File: config.mk
export PLATFORM = ihp-sg13g2
export DESIGN_NAME = seq_detect_scheduler
export DESIGN_NICKNAME = d
export VERILOG_FILES = /design/src/rtl/seq_sched_pkg.sv /design/src/rtl/rr_arbiter.sv /design/src/rtl/seq_detect_scheduler.sv
export SDC_FILE = /design/constraint.sdc
export NUM_CORES = 1
export LEC_CHECK = 0
export BUFFER_PORTS_ARGS = -buffer_cell sg13g2_buf_2
export CORE_AREA = 18 18 100 103
export CTS_BUF_LIST = sg13g2_buf_4 sg13g2_buf_8 sg13g2_buf_16
export CTS_CLUSTER_SIZE = 4
export DETAILED_ROUTE_END_ITERATION = 7
export DIE_AREA = 0 0 118 121
export PLACE_DENSITY = 0.72
export SLEW_MARGIN = 20
export SYNTH_ARGS = -nofsm -noshare
export SYNTH_HDL_FRONTEND = slang
export SYNTH_HIERARCHICAL = 1
export SYNTH_SLANG_ARGS = --single-unit
File: constraint.sdc
create_clock -name clk -period 1.3 [get_ports clk]
set_clock_uncertainty 0.2 [all_clocks]
set_input_delay 0.13 -clock clk [delete_from_list [all_inputs] [get_ports clk]]
set_output_delay 0.13 -clock clk [all_outputs]
set_load 0.01 [all_outputs]
File: src/rtl/seq_sched_pkg.sv
// Shared types and defaults for the sequence-detector scheduler.
// Holds the scheduler state encoding and a width helper.
package seq_sched_pkg;

  localparam int unsigned NReqDef   = 4;
  localparam int unsigned FrameWDef = 8;
  localparam int unsigned CntWDef   = 4;

  typedef enum logic [2:0] {
    StIdle,
    StClear,
    StShift,
    StDrain,
    StReport
  } state_e;

  function automatic int unsigned clog2(input int unsigned value);
    int unsigned res;
    res = 0;
    while ((32'd1 << res) < value) begin
      res++;
    end
    return res;
  endfunction

endpackage

File: src/rtl/rr_arbiter.sv
// Combinational round-robin arbiter: the first requester set after i_ptr wins.
// The pointer register is owned by the caller.
module rr_arbiter
  import seq_sched_pkg::*;
#(
  parameter int unsigned N_REQ = NReqDef,
  parameter int unsigned ID_W  = clog2(NReqDef)
) (
  input  logic [N_REQ-1:0] i_req,
  input  logic [ID_W-1:0]  i_ptr,
  output logic [N_REQ-1:0] o_grant,
  output logic [ID_W-1:0]  o_id,
  output logic             o_valid
);

  logic [ID_W-1:0] w_idx;

  // Scan from ptr+1 upward with wrap; the last candidate is the pointer itself.
  always_comb begin
    o_grant = '0;
    o_id    = '0;
    o_valid = 1'b0;
    w_idx   = '0;
    for (int unsigned off = 1; off <= N_REQ; off++) begin
      w_idx = ID_W'((32'(i_ptr) + off) % N_REQ);
      if (!o_valid && i_req[w_idx]) begin
        o_valid        = 1'b1;
        o_id           = w_idx;
        o_grant[w_idx] = 1'b1;
      end
    end
  end

endmodule

File: src/rtl/seq_detect_scheduler.sv
// Time-shares one serial Mealy detector among N_REQ requesters: grants a frame,
// clears the detector, shifts the frame MSB-first, counts hits and reports them.
module seq_detect_scheduler
  import seq_sched_pkg::*;
#(
  parameter int unsigned N_REQ   = NReqDef,
  parameter int unsigned FRAME_W = FrameWDef,
  parameter int unsigned CNT_W   = CntWDef,
  parameter int unsigned ID_W    = clog2(N_REQ)
) (
  input  logic                       clk,
  input  logic                       nrst,
  input  logic [N_REQ-1:0]           i_req,
  input  logic [N_REQ*FRAME_W-1:0]   i_frame_data,
  output logic [N_REQ-1:0]           o_ack,
  output logic                       o_det_x,
  output logic                       o_det_nrst,
  input  logic                       i_det_y,
  output logic                       o_res_valid,
  output logic [ID_W-1:0]            o_res_id,
  output logic [CNT_W-1:0]           o_res_count,
  input  logic                       i_res_ready
);

  localparam int unsigned      BitW    = clog2(FRAME_W + 1);
  localparam logic [CNT_W-1:0] CntMax  = {CNT_W{1'b1}};
  localparam logic [BitW-1:0]  LastBit = BitW'(FRAME_W - 1);
  localparam logic [ID_W-1:0]  PtrRst  = ID_W'(N_REQ - 1);

  state_e             r_state, w_state_d;
  logic [ID_W-1:0]    r_ptr, w_ptr_d;
  logic [FRAME_W-1:0] r_shreg, w_shreg_d;
  logic [BitW-1:0]    r_bit_cnt, w_bit_cnt_d;
  logic [CNT_W-1:0]   r_count, w_count_d;
  logic [ID_W-1:0]    r_res_id, w_res_id_d;
  logic [N_REQ-1:0]   r_ack, w_ack_d;
  logic               r_det_nrst, w_det_nrst_d;

  logic [N_REQ-1:0]   w_gnt;
  logic [ID_W-1:0]    w_gnt_id;
  logic               w_gnt_valid;
  logic [FRAME_W-1:0] w_frame_sel;
  logic               w_sample;

  rr_arbiter #(
    .N_REQ (N_REQ),
    .ID_W  (ID_W)
  ) u_rr_arbiter (
    .i_req   (i_req),
    .i_ptr   (r_ptr),
    .o_grant (w_gnt),
    .o_id    (w_gnt_id),
    .o_valid (w_gnt_valid)
  );

  // One-hot grant makes an AND-OR mux sufficient.
  always_comb begin
    w_frame_sel = '0;
    for (int unsigned i = 0; i < N_REQ; i++) begin
      w_frame_sel |= i_frame_data[i*FRAME_W +: FRAME_W] & {FRAME_W{w_gnt[i]}};
    end
  end

  always_comb begin
    w_state_d   = r_state;
    w_ptr_d     = r_ptr;
    w_shreg_d   = r_shreg;
    w_bit_cnt_d = r_bit_cnt;
    w_count_d   = r_count;
    w_res_id_d  = r_res_id;
    w_ack_d     = '0;
    w_sample    = 1'b0;

    unique case (r_state)
      StIdle: begin
        if (w_gnt_valid) begin
          w_state_d  = StClear;
          w_ptr_d    = w_gnt_id;
          w_res_id_d = w_gnt_id;
          w_shreg_d  = w_frame_sel;
          w_ack_d    = w_gnt;
        end
      end
      StClear: begin
        w_bit_cnt_d = '0;
        w_count_d   = '0;
        w_state_d   = StShift;
      end
      StShift: begin
        w_shreg_d = r_shreg << 1;
        // det_y lags det_x by one cycle, so the first shift cycle has nothing to sample.
        w_sample  = (r_bit_cnt != '0);
        if (r_bit_cnt == LastBit) begin
          w_state_d = StDrain;
        end else begin
          w_bit_cnt_d = r_bit_cnt + BitW'(1);
        end
      end
      StDrain: begin
        w_sample  = 1'b1;
        w_state_d = StReport;
      end
      StReport: begin
        if (i_res_ready) begin
          w_state_d = StIdle;
        end
      end
      default: w_state_d = StIdle;
    endcase

    if (w_sample && i_det_y && (r_count != CntMax)) begin
      w_count_d = r_count + CNT_W'(1);
    end

    w_det_nrst_d = (w_state_d != StClear);
  end

  always_ff @(posedge clk or negedge nrst) begin
    if (!nrst) begin
      r_state    <= StIdle;
      r_ptr      <= PtrRst;
      r_shreg    <= '0;
      r_bit_cnt  <= '0;
      r_count    <= '0;
      r_res_id   <= '0;
      r_ack      <= '0;
      r_det_nrst <= 1'b0;
    end else begin
      r_state    <= w_state_d;
      r_ptr      <= w_ptr_d;
      r_shreg    <= w_shreg_d;
      r_bit_cnt  <= w_bit_cnt_d;
      r_count    <= w_count_d;
      r_res_id   <= w_res_id_d;
      r_ack      <= w_ack_d;
      r_det_nrst <= w_det_nrst_d;
    end
  end

  assign o_ack       = r_ack;
  assign o_det_x     = (r_state == StShift) && r_shreg[FRAME_W-1];
  assign o_det_nrst  = r_det_nrst;
  assign o_res_valid = (r_state == StReport);
  assign o_res_id    = r_res_id;
  assign o_res_count = r_count;

endmodule

After elaboration in Yosys (flattened, before gate mapping)
Index checks and enable logic that the tools add are counted.
Widths: inputs -> output; s select.

storage, ports and cells
  register bits = 28
  bits of input ports = 40
  output and inout port bits = 13
  logic and storage cells = 103

cells by class
  add/sub/neg operators = 6
  $lt $le $gt $ge = 8
  eq/ne operators = 9
  multiplexer cells = 41
  bitwise gates (word level) = 10
  reductions and logical operators = 21

operator list
  kind                 count
  $mux 4               9
  $and 8x8->8          4
  $or 8x8->8           3
  $pmux 8 s2           1
  $pmux 3 s5           1
  $lt 2x3->1 const B   4
  $mux 1               12
  $or 4x4->4           3
  $logic_and 1x1->1    10
  $mux 3               3
  $add 4x1->4 const B  2
  $bmux 1 s2           4
  $demux 1 s2          4
  $ge 2x1->1 const B   4
  $mux 2               4
  $mux 8               1
  $pmux 4 s2           1
  $eq 3x2->1 const B   2
  $reduce_and 2->1     3
  $reduce_bool 2->1    3
  $add 2x1->2 const B  2
  $add 2x2->2 const B  2
  $eq 4x3->1 const B   1
  $ne 4x4->1 const B   1
  9 further kinds      11

Longest topological paths before layout
Gate-level depths: netlist (run 1).

  depth in word-level cells = 19
  mapped depth = 9

Modules after synthesis
Netlist (run 1), hierarchy kept.

by module, submodules not included
  module                times used  cells an instance  area an instance (µm²)  seq. area each (µm²)
  seq_detect_scheduler  1           140                2545.0                  1371.7
  rr_arbiter            1           37                 342.9                   0.0

Least setup slack after synthesis (run 1)
Ideal clock, no wire load.

  path type = reg2reg
  from = reg r_ptr[1]
  to = reg r_shreg[5]
  library setup time = 0.139 ns
  data arrival time = 0.918 ns
  data required time = 0.961 ns
  slack = 0.043 ns
  cell stages (with the launch flop) = 9
  path buffers = 2
  cell sequence = dfrbpq_1 > inv_1 > buf_8 > nand2_2 > nand2_2 > a221oi_1 > buf_1 > a221oi_1 > a221oi_1

on the way
  elaborated cells between the ends (all ways) = 60
  those cells by class = 4 x add/sub; 8 x order compare; 1 x eq/ne; 26 x mux; 10 x bitwise; 11 x reduce/logical

RTL lines
  element                                              line                         RTL
  start, declared                                      seq_detect_scheduler.sv:31   logic [ID_W-1:0] r_ptr, w_ptr_d;
  start signal, assigned                               seq_detect_scheduler.sv:121  r_ptr <= PtrRst;
  start signal, assigned                               seq_detect_scheduler.sv:130  r_ptr <= w_ptr_d;
  branches (longest 12 deep; another with $lt 2x3->1)  --
  $mux 4 (*)                                           rr_arbiter.sv:26             if (!o_valid && i_req[w_idx]) begin
  via w_gnt[2]                                         seq_detect_scheduler.sv:39   logic [N_REQ-1:0] w_gnt;
  $and 8x8->8 (*)                                      seq_detect_scheduler.sv:60   w_frame_sel |= i_frame_data[i*FRAME_W +: FRAME_W] & {FRAME_W{w_gnt[i]}};
  $or 8x8->8 (*) (2 in a row)                          seq_detect_scheduler.sv:60
  $mux 8 (*)                                           seq_detect_scheduler.sv:76   if (w_gnt_valid) begin
  $pmux 8 s2 (*)                                       seq_detect_scheduler.sv:74   unique case (r_state)
  end signal, assigned                                 seq_detect_scheduler.sv:131  r_shreg <= w_shreg_d;
  end, declared                                        seq_detect_scheduler.sv:32   logic [FRAME_W-1:0] r_shreg, w_shreg_d;

Mark *: on every way through the listed nets, which the timed path passes. The select of a mux whose other input is x is not followed.
A chain may end at the register's enable or synchronous reset.

Final worst setup path (run 1)
  from = reg r_ptr[1]
  to = reg r_shreg[4]

on the way
  word-level cells in the longest chain between the ends = 19
  elaborated cells between the ends (all ways) = 60
  those cells by class = 4 x add/sub; 8 x order compare; 1 x eq/ne; 26 x mux; 10 x bitwise; 11 x reduce/logical

ends and longest elaborated chain
  element                                              line
  branches (longest 12 deep; another with $lt 2x3->1)  --
  $mux 4 (*)                                           rr_arbiter.sv:26
  via w_gnt[1]                                         seq_detect_scheduler.sv:39
  $and 8x8->8 (*)                                      seq_detect_scheduler.sv:60
  $or 8x8->8 (*) (3 in a row)                          seq_detect_scheduler.sv:60
  $mux 8 (*)                                           seq_detect_scheduler.sv:76
  $pmux 8 s2 (*)                                       seq_detect_scheduler.sv:74

Marks and branches as above.

==> summary.md, run 1 <==
| Metric | Value |
|---|---|
| Yosys warning total | `4` |
| Area growth from synthesis to layout | `31.5%` |
| Part of the Yosys area used for sequential elements | `0.475` |
| Tap Cells | `0` |
| Finished Layout Cells | `268` |
| Total negative slack | `0 ns` |
| CTS tree | `done` |
| Starting density of the core | `0.426` |
| Site Rows | `22` |
| Mapped Nets | `217` |
| Die footprint | `0.0143 mm^2` |
| Nets | `310` |
| Ys flop type | `dfrbpq_1` |
| DP Wirelength | `4.94 mm` |
| Drt wl/cell | `24.3 um` |
| Count leader, synth | `dfrbpq_1` |
| Synth unique cells | `33` |
| PD cells | `934 mW/mm^2` |
| Dpl cells | `243` |
| Hold crit path type | `in -> reg` |
| Syn_area_per_cell | `16.3 um^2` |
| Post-synth top cells | `dfrbpq_1 (28), a22oi_1 (16), nand2_1 (15), nand3_1 (12), o21ai_1 (12)` |
| Layout cell share with drive strength beyond 1 | `0.313` |
| Startpoint class of the critical path | `flop` |
| CP Max Fanout | `8` |
| Fin util | `0.560` |
| H-tree depth | `2` |
| Drt pass-1 iters | `4` |
| Slew @ Worst Pin | `0.254 ns` |
| Via count | `1572` |
| Maxcap violations | `0` |
| Post-route DRC | `0` |
| Final Hold Viols | `0` |
| Hold_sp | `i_frame_data[29]` |
| IO Count | `53` |
| R2R setup slack | `0.02 ns` |
| RSZ-0062 raised after global routing | `yes` |
| Yosys reg bits | `28` |
| Final slew viol count | `0` |
| Die width | `118 um` |
| Max_slew headroom | `0.899` |
| Root buf cell | `buf_4` |
| Leakage | `207 nW` |
| Clock transition at path regs | `0.05 ns` |
| Core Area | `0.00679 mm^2` |
| Die height | `121 um` |
| Gpl congestion | `0.563` |
| Start of the worst register-to-register path | `r_ptr[1]` |
| Antenna cells | `0` |
| DR iter-0 viols | `108` |
| Max frequency | `780 MHz` |
| Post-route ant nets | `0` |
| WS Path Type | `reg -> reg` |
| Final Cycle Share | `0.987` |
| Top cells by area, synth | `dfrbpq_1 (47%), a22oi_1 (6.0%), nand2_1 (3.8%), nand3_1 (3.8%), o21ai_1 (3.8%)` |
| Status | `complete, no violations` |
| Initial antenna violation count | `0` |
| Gr usage total | `0.0659` |
| Clock Latency Late Sink | `0.20 ns` |
| Grt ovf | `0` |
| Drt total wl | `6.50 mm` |
| Sink Count | `28` |
| First-pass GRT wire length | `10.3 mm` |
| CP endpoint kind | `flop` |
| Final min period | `1.28 ns` |
| Max-fanout violation count | `0` |
| Final Power | `3.55 mW` |
| Vias per inst | `5.87` |
| Worst Setup SP | `r_ptr[1]` |
| Req. time, crit path | `1.17 ns` |
| Worst IR Drop VDD | `7.78 mV` |
| Pre-CTS setup slack | `-0.0774 ns` |
| Largest net degree at the start of global routing | `9` |
| Dominant cell type by area after synthesis | `dfrbpq_1` |
| Port Buffers | `52` |
| Final WS setup | `0.0172 ns` |
| CTS Buf Count | `5` |
| Vias in the first global route | `1636` |
| Synth Instances | `177` |
| Max Buffers Root-to-Sink | `2` |
| Synth top area share | `0.475` |
| Final setup fails | `0` |
| Synth Cell Area | `0.00289 mm^2` |
| Worst endpoint data arrival time | `1.16 ns` |
[cell usage in the layout, fill, tap and decap left out, drive strengths merged]
master       Yosys  final
nor4             2      2
buf              7     90
nand2b           5      5
dlygate4sd3      0      8
a21oi           11     11
a21o             7      7
mux2             5      5
nand3b           2      2
dfrbpq          28     28
nand4            1      1
nor2b            2      2
o21ai           12     12
xor2             2      2
and3             2      2
and4             1      1
nor3             5      5
a221oi           6      6
a22oi           16     16
nand3           12     12
or3              1      1
and2             9      9
nor2            12     12
inv             12     12
nand2           17     17
[final timing paths]
check / to / cells past startpoint
min in group asynchronous: r_shreg[3] / 2
hold reg to reg: r_shreg[5] / 2
setup / recovery: r_shreg[4] / 10
setup reg to reg: r_shreg[4] / 10
max in group asynchronous: o_res_count[2] / 3
hold / removal: r_shreg[5] / 3
[kinds of logic (layout without fill, tap and decap cells)]
kind of cell	after synthesis	count (layout)	share of synthesized area
compound gates	52	52	0.195
xor+xnor	2	2	0.0101
buf+inv	19	110	0.0597
flops	28	28	0.475
mux	5	5	0.0320
simple gates	71	71	0.228
[report_power, final]
group / total [mW] / switching, mW / internal [mW]
combinational: 1.43 / 0.732 / 0.694
sequential: 1.81 / 0.149 / 1.66
clock: 0.316 / 0.173 / 0.142
[area by class of cell]
cell class / count / area, um^2
multi-input cells: 130 / 1360
inverters: 12 / 81.6
flip-flops and latches: 28 / 1370
repair buffers: 93 / 914
fillers: 403 / 2990
clock buffers: 5 / 72.6
[through the flow]
stage	hold slack (ns)	instance area (um^2)
2_1_floorplan	0.0270	2890
3_3_place_gp	0.0937	3470
3_5_place_dp	0.0990	3470
4_1_cts	0.00428	3730
5_1_grt	0.0263	3800
6_report	0.00912	3800
[critical path: stages (launching register included)]
cell      delay (ns)
dfrbpq_2        0.20
inv_4           0.04
buf_1           0.08
buf_1           0.07
o21ai_1         0.05
nand2_1         0.06
a21oi_2         0.08
buf_8           0.10
a22oi_1         0.09
a21o_1          0.13
nand3_1         0.08
[timing repair]
item,CTS,global route
setup buffers,5,10
resized for setup,5,5
endpoints found under the hold margin,8,0
hold buffers,8,0
endpoints found under the setup margin,9,9
pin swaps,3,10
gates cloned,0,0
[sequential cells by signal, indices dropped and copies added, names as in the netlist]
register / count
o_det_nrst: 1
r_shreg: 8
o_res_id: 2
o_ack: 4
r_ptr: 2
r_state: 3
o_res_count: 4
r_bit_cnt: 4
[per-layer routing]
| layer | GRT usage | wire length (um) | up-vias |
|---|---|---|---|
| Metal5 | 0 | 0 | - |
| Metal4 | 0 | 144 | 0 |
| Metal1 | - | - | 845 |
| Metal2 | 0.190 | 3620 | 698 |
| Metal3 | 0.0889 | 2740 | 29 |
No activity file was read; power rests on OpenSTA's default activity.
==> run 2, diff against run 1 <==
--- a/config.mk
+++ b/config.mk
@@ -6,12 +6,15 @@
 export NUM_CORES = 1
 export LEC_CHECK = 0
 export BUFFER_PORTS_ARGS = -buffer_cell sg13g2_buf_2
-export CORE_AREA = 18 18 100 103
+export CELL_PAD_IN_SITES_DETAIL_PLACEMENT = 0
+export CELL_PAD_IN_SITES_GLOBAL_PLACEMENT = 2
+export CORE_AREA = 18 18 118 121
 export CTS_BUF_LIST = sg13g2_buf_4 sg13g2_buf_8 sg13g2_buf_16
 export CTS_CLUSTER_SIZE = 4
 export DETAILED_ROUTE_END_ITERATION = 7
-export DIE_AREA = 0 0 118 121
-export PLACE_DENSITY = 0.72
+export DIE_AREA = 0 0 136 139
+export PLACE_DENSITY_LB_ADDON = 0.1
+export REMOVE_ABC_BUFFERS = 1
 export SLEW_MARGIN = 20
 export SYNTH_ARGS = -nofsm -noshare
 export SYNTH_HDL_FRONTEND = slang
==> run 2 against run 1 <==
  * Via count rose by 1.1%
  * Clock power barely moved
  * Wire length rose by 7.1%
==> summary.md, run 2 (same netlist as run 1, synthesis figures left out) <==
| Metric | Value |
|---|---|
| Status | `complete, no violations` |
| Fillers | `667 (+66%)` |
| Layout cell share with drive strength beyond 1 | `0.290 (-0.0236)` |
| Site Rows | `27 (+23%)` |
| IO Count | `53 (unchanged)` |
| Commonest non-fill, non-tap cells in the layout | `buf_2 (54), buf_1 (37), dfrbpq_1 (26)` |
| CP endpoint | `r_shreg[2]` |
| Starting density of the core | `0.285 (-0.141)` |
| Root buf cell | `buf_4` |
| CTS Buf Count | `5 (unchanged)` |
| R2R setup slack | `0.002 ns (-0.02 ns)` |
| Most Used Layer, Global Route | `Metal2` |
| Fin util | `0.376 (-0.184)` |
| Worst IR Drop VDD | `6.45 mV (-17%)` |
| Post-route DRC | `0 (unchanged)` |
| Grt ovf | `0 (unchanged)` |
| Drt total wl | `6.96 mm (+7.1%)` |
| Buffers & Inverters on Critical Path | `2 (-2)` |
| Nets | `318 (+2.6%)` |
| Die footprint | `0.0189 mm^2 (+32%)` |
| DP Wirelength | `5.60 mm (+13%)` |
| Antenna cells | `0 (unchanged)` |
| Initial antenna violation count | `0 (unchanged)` |
| Gpl congestion | `0.570 (+1.3%)` |
| H-tree depth | `2 (unchanged)` |
| Crit-path leading delay family | `compound AO/OA/AOI/OAI gates` |
| Die height | `139 um (+15%)` |
| Register-to-Register Path Depth | `8 (-2)` |
| Vias in the first global route | `1649 (+0.79%)` |
| Startpoint class of the critical path | `flop` |
| Biggest register | `r_shreg` |
| DR iter-0 viols | `89 (-18%)` |
| Critical-path top delay cell | `dfrbpq_2` |
| WS Path Type | `reg -> reg` |
| Routing usage on Metal2 | `0.130 (-0.0597)` |
| Worst endpoint data arrival time | `1.17 ns (about the same)` |
| Drt pass-1 iters | `4 (unchanged)` |
| Hold WS | `0.00383 ns (-0.00529 ns)` |
| Final Hold Viols | `0 (unchanged)` |
| Most frequent CP cell | `nand2_2` |
| Final Cycle Share | `0.998 (+0.0116)` |
| Sink Count | `28 (unchanged)` |
| Final min period | `1.30 ns (+0.0151 ns)` |
| CP endpoint kind | `flop` |
| Slew @ Worst Pin | `0.298 ns (+0.0438 ns)` |
| Leakage | `413 nW (+100%)` |
| Die width | `136 um (+15%)` |
| Total stage count of the critical path | `8 (-2)` |
| Worst Setup SP | `r_ptr[1]` |
| Port Buffers | `52 (unchanged)` |
| CP Max Fanout | `8 (unchanged)` |
| PD cells | `928 mW/mm^2 (-0.67%)` |
| Clock transition at path regs | `0.05 ns (about the same)` |
| Max_slew headroom | `0.881 (-0.0175)` |
| Req. time, crit path | `1.17 ns (about the same)` |
| Min-Delay Path Depth | `3 (unchanged)` |
| Reg2reg end | `r_shreg[2]` |
| Via count | `1590 (+1.1%)` |
| Maxcap violations | `0 (unchanged)` |
| Most common cell after layout, fill and taps aside | `buf_2` |
| Max reg flops | `8 (unchanged)` |
| Final setup fails | `0 (unchanged)` |
| Tap Cells | `0 (unchanged)` |
| First-pass GRT wire length | `10.7 mm (+4.2%)` |
| Max frequency | `770 MHz (-1.2%)` |
| Post-route ant nets | `0 (unchanged)` |
| Placed cell areas | `0.00356 mm^2 (+2.3%)` |
| Sequence of cells on the critical path | `inv_4 -> nand2_2 -> nand2_2 -> a221oi_1 -> buf_2 -> a22oi_1 -> a21o_1 -> nand3_1` |
| Hold crit path type | `in -> reg` |
| Slowest stage delay, CP | `0.20 ns (about the same)` |
| Clock Latency Late Sink | `0.19 ns (about the same)` |
| Max-fanout violation count | `0 (unchanged)` |
| Final slew viol count | `0 (unchanged)` |
| Final Power | `3.54 mW (-0.29%)` |
| Max Buffers Root-to-Sink | `2 (unchanged)` |
| Largest net degree at the start of global routing | `9 (unchanged)` |
| Area growth from synthesis to layout | `32.0%` |
| GR Util Metal4 | `0 (unchanged)` |
| Core Area | `0.0101 mm^2 (+49%)` |
| RSZ-0062 raised after global routing | `yes` |
| Start of the worst register-to-register path | `r_ptr[1]` |
| Gr usage total | `0.0503 (-0.0156)` |
| Design area | `0.00381 mm^2 (+0.38%)` |
| Metal3 Use GR | `0.0766 (-0.0124)` |
| Drt wl/cell | `25.2 um (+4.0%)` |
| Vias per inst | `5.76 (-1.8%)` |
| CTS tree | `done` |
-- run 2: timing repair --
action,4_1_cts,5_1_grt
endpoints found under the setup margin,9,9
setup buffers,5,5
hold endpoints to repair,5,0
pin swaps,5,15
hold buffers,6,0
resized for setup,6,2
-- run 2: tightest hold or removal path: stages --
cell and delay [ns]:
buf_2 0.05, a221oi_1 0.07, a221oi_1 0.08
-- run 2: area by class of cell --
type | count | area (um^2) | area share
Sequential cell | 28 | 1380 | 0.361
Inverter | 12 | 81.6 | 0.0214
Clock buffer | 5 | 72.6 | 0.0190
Timing Repair Buffer | 101 | 933 | 0.245
Multi-Input combinational cell | 130 | 1350 | 0.354
-- run 2: how the worst min path moves through the flow --
stage	from	end	slack, ns
floorplan	nrst	o_ack[0]	0.03
global placement	r_shreg[3]	r_shreg[4]	0.1
detailed placement	r_shreg[6]	r_shreg[7]	0.1
CTS	i_frame_data[29]	r_shreg[5]	0.01
global route	i_frame_data[6]	r_shreg[6]	0.004
finish	i_frame_data[29]	r_shreg[5]	0.004
-- run 2: routing by layer --
layer / share of wire / up-vias / wire, um
Metal2: 0.57 / 712 / 3940
Metal1: - / 856 / -
Metal4: 0.015 / 0 / 102
Metal5: 0 / - / 0
Metal3: 0.42 / 22 / 2920
-- run 2: power breakdown --
part | total [mW] | internal [mW] | switching [mW]
registers | 1.82 | 1.66 | 0.159
clock network | 0.319 | 0.143 | 0.177
logic | 1.40 | 0.672 | 0.728
-- run 2: per-stage QoR --
step | setup TNS, ns | instances | setup WS [ns]
2_1_floorplan | -0.497 | 170 | -0.0796
3_3_place_gp | -0.0435 | 256 | -0.0310
3_5_place_dp | -0.409 | 256 | -0.0852
4_1_cts | 0 | 272 | 0.00701
5_1_grt | -0.355 | 276 | -0.0647
6_report | 0 | 276 | 0.00214
==> run 3, diff against run 2 <==
--- a/config.mk
+++ b/config.mk
@@ -8,15 +8,14 @@
 export BUFFER_PORTS_ARGS = -buffer_cell sg13g2_buf_2
 export CELL_PAD_IN_SITES_DETAIL_PLACEMENT = 0
 export CELL_PAD_IN_SITES_GLOBAL_PLACEMENT = 2
-export CORE_AREA = 18 18 118 121
+export CORE_AREA = 18 18 119 122
 export CTS_BUF_LIST = sg13g2_buf_4 sg13g2_buf_8 sg13g2_buf_16
 export CTS_CLUSTER_SIZE = 4
 export DETAILED_ROUTE_END_ITERATION = 7
-export DIE_AREA = 0 0 136 139
+export DIE_AREA = 0 0 137 140
 export PLACE_DENSITY_LB_ADDON = 0.1
 export REMOVE_ABC_BUFFERS = 1
 export SLEW_MARGIN = 20
 export SYNTH_ARGS = -nofsm -noshare
 export SYNTH_HDL_FRONTEND = slang
-export SYNTH_HIERARCHICAL = 1
 export SYNTH_SLANG_ARGS = --single-unit
==> run 3 against run 2 <==
  * Worst setup slack improved by 0.028 ns
  * Flip-flop and latch count did not move
  * Total power grew 4.1%
  * Sequential power increased by 3%
  * Count of clock-buffer cells in the layout unchanged
  * Critical path type unchanged
  * First-iteration DRC count grew 7.9%
  * Combinational power rose by 8%
  * Highest routed layer unchanged
  * Maximum frequency is 2.2% higher
  * Worst hold slack hardly changed
==> summary.md, run 3 <==
| Metric | Value |
|---|---|
| Status | `complete, no violations` |
| PD cells | `897 mW/mm^2 (-3.3%)` |
| Post-route ant nets | `0 (unchanged)` |
| Synth top area share | `0.463 (-0.0117)` |
| Drt pass-1 iters | `4 (unchanged)` |
| Die width | `137 um (+0.74%)` |
| Layout cell share with drive strength beyond 1 | `0.283 (-0.00664)` |
| CTS Buf Count | `5 (unchanged)` |
| Part of the Yosys area used for sequential elements | `0.463 (-0.0117)` |
| Min-Delay Path Depth | `3 (unchanged)` |
| DR iter-0 viols | `96 (+7.9%)` |
| Metal2 WL | `4.01 mm (+1.6%)` |
| Worst IR Drop VDD | `8.65 mV (+34%)` |
| Via count | `1669 (+5.0%)` |
| Count leader, synth | `dfrbpq_1` |
| Metal3 WL | `2.97 mm (+1.7%)` |
| Synth Instances | `179 (+1.1%)` |
| Final WS setup | `0.0305 ns (+0.0284 ns)` |
| Yosys reg bits | `28 (unchanged)` |
| Root buf cell | `buf_4` |
| Final Hold Viols | `0 (unchanged)` |
| Commonest non-fill, non-tap cells in the layout | `buf_2 (58), buf_1 (27), dlygate4sd3_1 (24), dfrbpq_1 (24), a221oi_1 (21)` |
| Syn_area_per_cell | `16.5 um^2 (+1.4%)` |
| Initial antenna violation count | `0 (unchanged)` |
| Slew @ Worst Pin | `0.232 ns (-0.0655 ns)` |
| Tap Cells | `0 (unchanged)` |
| Largest net degree at the start of global routing | `9 (unchanged)` |
| Yosys warning total | `1 (-3)` |
| Startpoint class of the critical path | `flop` |
| Hold crit path type | `in -> reg` |
| H-tree depth | `2 (unchanged)` |
| Clock group share of total power | `0.084 (-0.006)` |
| Die height | `140 um (+0.72%)` |
| Max-fanout violation count | `0 (unchanged)` |
| IO Count | `53 (unchanged)` |
| Maxcap violations | `0 (unchanged)` |
| Fin util | `0.401 (+0.0248)` |
| Final Cycle Share | `0.977 (-0.0218)` |
| Clock Latency Late Sink | `0.19 ns (about the same)` |
| CP Max Fanout | `8 (unchanged)` |
| Net Sw Power | `1.09 mW (+2.3%)` |
| Worst Setup SP | `r_ptr[1]` |
| DR top layer | `Metal4` |
| Gpl congestion | `0.506 (-11%)` |
| Die footprint | `0.0192 mm^2 (+1.5%)` |
| Pre-CTS setup slack | `-0.0184 ns (+0.0668 ns)` |
| Total negative slack | `0 ns (unchanged)` |
| Dominant cell type by area after synthesis | `dfrbpq_1` |
| Register-to-Register Path Depth | `6 (-2)` |
| Gr usage total | `0.0512 (+0.000912)` |
| Max frequency | `788 MHz (+2.2%)` |
| Most common cell after layout, fill and taps aside | `buf_2` |
| Worst endpoint data arrival time | `1.12 ns (-0.05 ns)` |
| Site Rows | `27 (unchanged)` |
| Hold_sp | `i_frame_data[20]` |
| Synth unique cells | `29 (-12%)` |
| Core Area | `0.0102 mm^2 (+0.97%)` |
| Drt total wl | `7.10 mm (+1.9%)` |
| Sink Count | `28 (unchanged)` |
| Clock transition at path regs | `0.05 ns (about the same)` |
| CP endpoint kind | `flop` |
| Post-synth top cells | `dfrbpq_1 (28), a221oi_1 (21), a21oi_1 (13), nor2b_1 (13), nor3_1 (13)` |
| Max Buffers Root-to-Sink | `2 (unchanged)` |
| Grt ovf | `0 (unchanged)` |
| Drt wl/cell | `24.8 um (-1.7%)` |
| Sw frac | `0.295 (-0.00524)` |
| Vias per inst | `5.84 (+1.3%)` |
| Cell Int Power | `2.59 mW (+4.8%)` |
| Nets | `328 (+3.1%)` |
| Port Buffers | `52 (unchanged)` |
| RSZ-0062 raised after global routing | `yes` |
| Sequential share of power | `0.507 (-0.007)` |
| DP Wirelength | `5.56 mm (-0.83%)` |
| Leakage | `404 nW (-2.1%)` |
| CTS tree | `done` |
| Max reg flops | `8 (unchanged)` |
| Max_slew headroom | `0.907 (+0.0261)` |
| Comb pwr share | `0.409 (+0.013)` |
| WS Path Type | `reg -> reg` |
| Final min period | `1.27 ns (-0.0284 ns)` |
| Top cells by area, synth | `dfrbpq_1 (46%), a221oi_1 (10%), a21oi_1 (4.0%), nor2b_1 (4.0%), nor3_1 (4.0%)` |
| Req. time, crit path | `1.15 ns (-0.02 ns)` |
| Post-route DRC | `0 (unchanged)` |
| Antenna cells | `0 (unchanged)` |
| Final setup fails | `0 (unchanged)` |
| Area growth from synthesis to layout | `38.5%` |
| Final slew viol count | `0 (unchanged)` |
| Start of the worst register-to-register path | `r_ptr[1]` |
| Synth Cell Area | `0.00296 mm^2 (+2.5%)` |
| First-pass GRT wire length | `11.2 mm (+4.5%)` |
| DR WL Metal4 | `120 um (+18%)` |
| Starting density of the core | `0.289 (+0.00436)` |
| Ys flop type | `dfrbpq_1` |
| Biggest register | `r_shreg` |
| Vias in the first global route | `1768 (+7.2%)` |
[run 3: cell types whose count changed in the layout (fill, tap and decap cells not counted), moves of 8 or more]
cell,change
nor3_1,+8
buf_1,-10
nand3_1,-9
a221oi_1,+15
dlygate4sd3_1,+18
a22oi_1,-12
nor2b_1,+11
[run 3: power by group through the flow]
stage	sequential (mW)	clock, mW	combinational (mW)
finish	1.87	0.310	1.51
global route	1.90	0.361	1.69
CTS	1.86	0.326	1.47
detailed placement	1.86	0	1.40
global placement	1.86	0	1.39
floorplan	1.87	0	0.771
[run 3: metrics by stage]
stage	hold slack (ns)	power [mW]	area, um^2	cells
final	0.00403	3.68	4100	286
after global routing	0.00504	3.95	4100	286
after CTS	0.000193	3.65	4030	283
after detailed placement	0.0843	3.27	3550	252
after global placement	0.0797	3.25	3550	252
after floorplan	0.0270	2.64	2790	167
[run 3: worst paths after layout]
path	to	slack, ns
max in group asynchronous	r_state[0]	0.26
min reg2reg	o_res_id[0]	0.09
min in group asynchronous	r_shreg[5]	0.33
max reg2reg	r_shreg[7]	0.03
min	r_shreg[4]	0.004
max	r_shreg[7]	0.03
[run 3: cell type report]
| class | count | area, um^2 |
|---|---|---|
| Fill cell | 674 | 6140 |
| Inverter | 13 | 72.6 |
| Sequential cell | 28 | 1380 |
| Clock buffer | 5 | 72.6 |
| Multi-Input combinational cell | 126 | 1360 |
| Timing Repair Buffer | 114 | 1210 |
[run 3: critical path, stage by stage (launching register included)]
cell and delay, ns:
dfrbpq_2 0.23, a21o_1 0.12, a221oi_1 0.15, buf_4 0.16, and2_1 0.10, a221oi_1 0.04
a221oi_1 0.13
[run 3: logic make-up (layout without fill, tap and decap cells)]
family	after synthesis	after routing	synth area share
AOI/OAI and AO/OA	52	52	0.206
xor gates and xnor gates	1	1	0.00490
buffers and inverters	25	132	0.0821
muxes	3	3	0.0184
DFF	28	28	0.463
and+or+nand+nor	70	70	0.225
[run 3: repair_timing]
item | 4_1_cts | 5_1_grt
setup buffers | 2 | 3
pin swaps | 0 | 5
hold buffers | 24 | 0
gates cloned | 0 | 0
endpoints found under the hold margin | 12 | 0
endpoints found under the setup margin | 2 | 15
resized for setup | 1 | 9
[run 3: metal layers]
layer,vias up,global-route usage
Metal5,-,0
Metal4,0,0
Metal3,33,0.0775
Metal2,745,0.136
Metal1,891,-
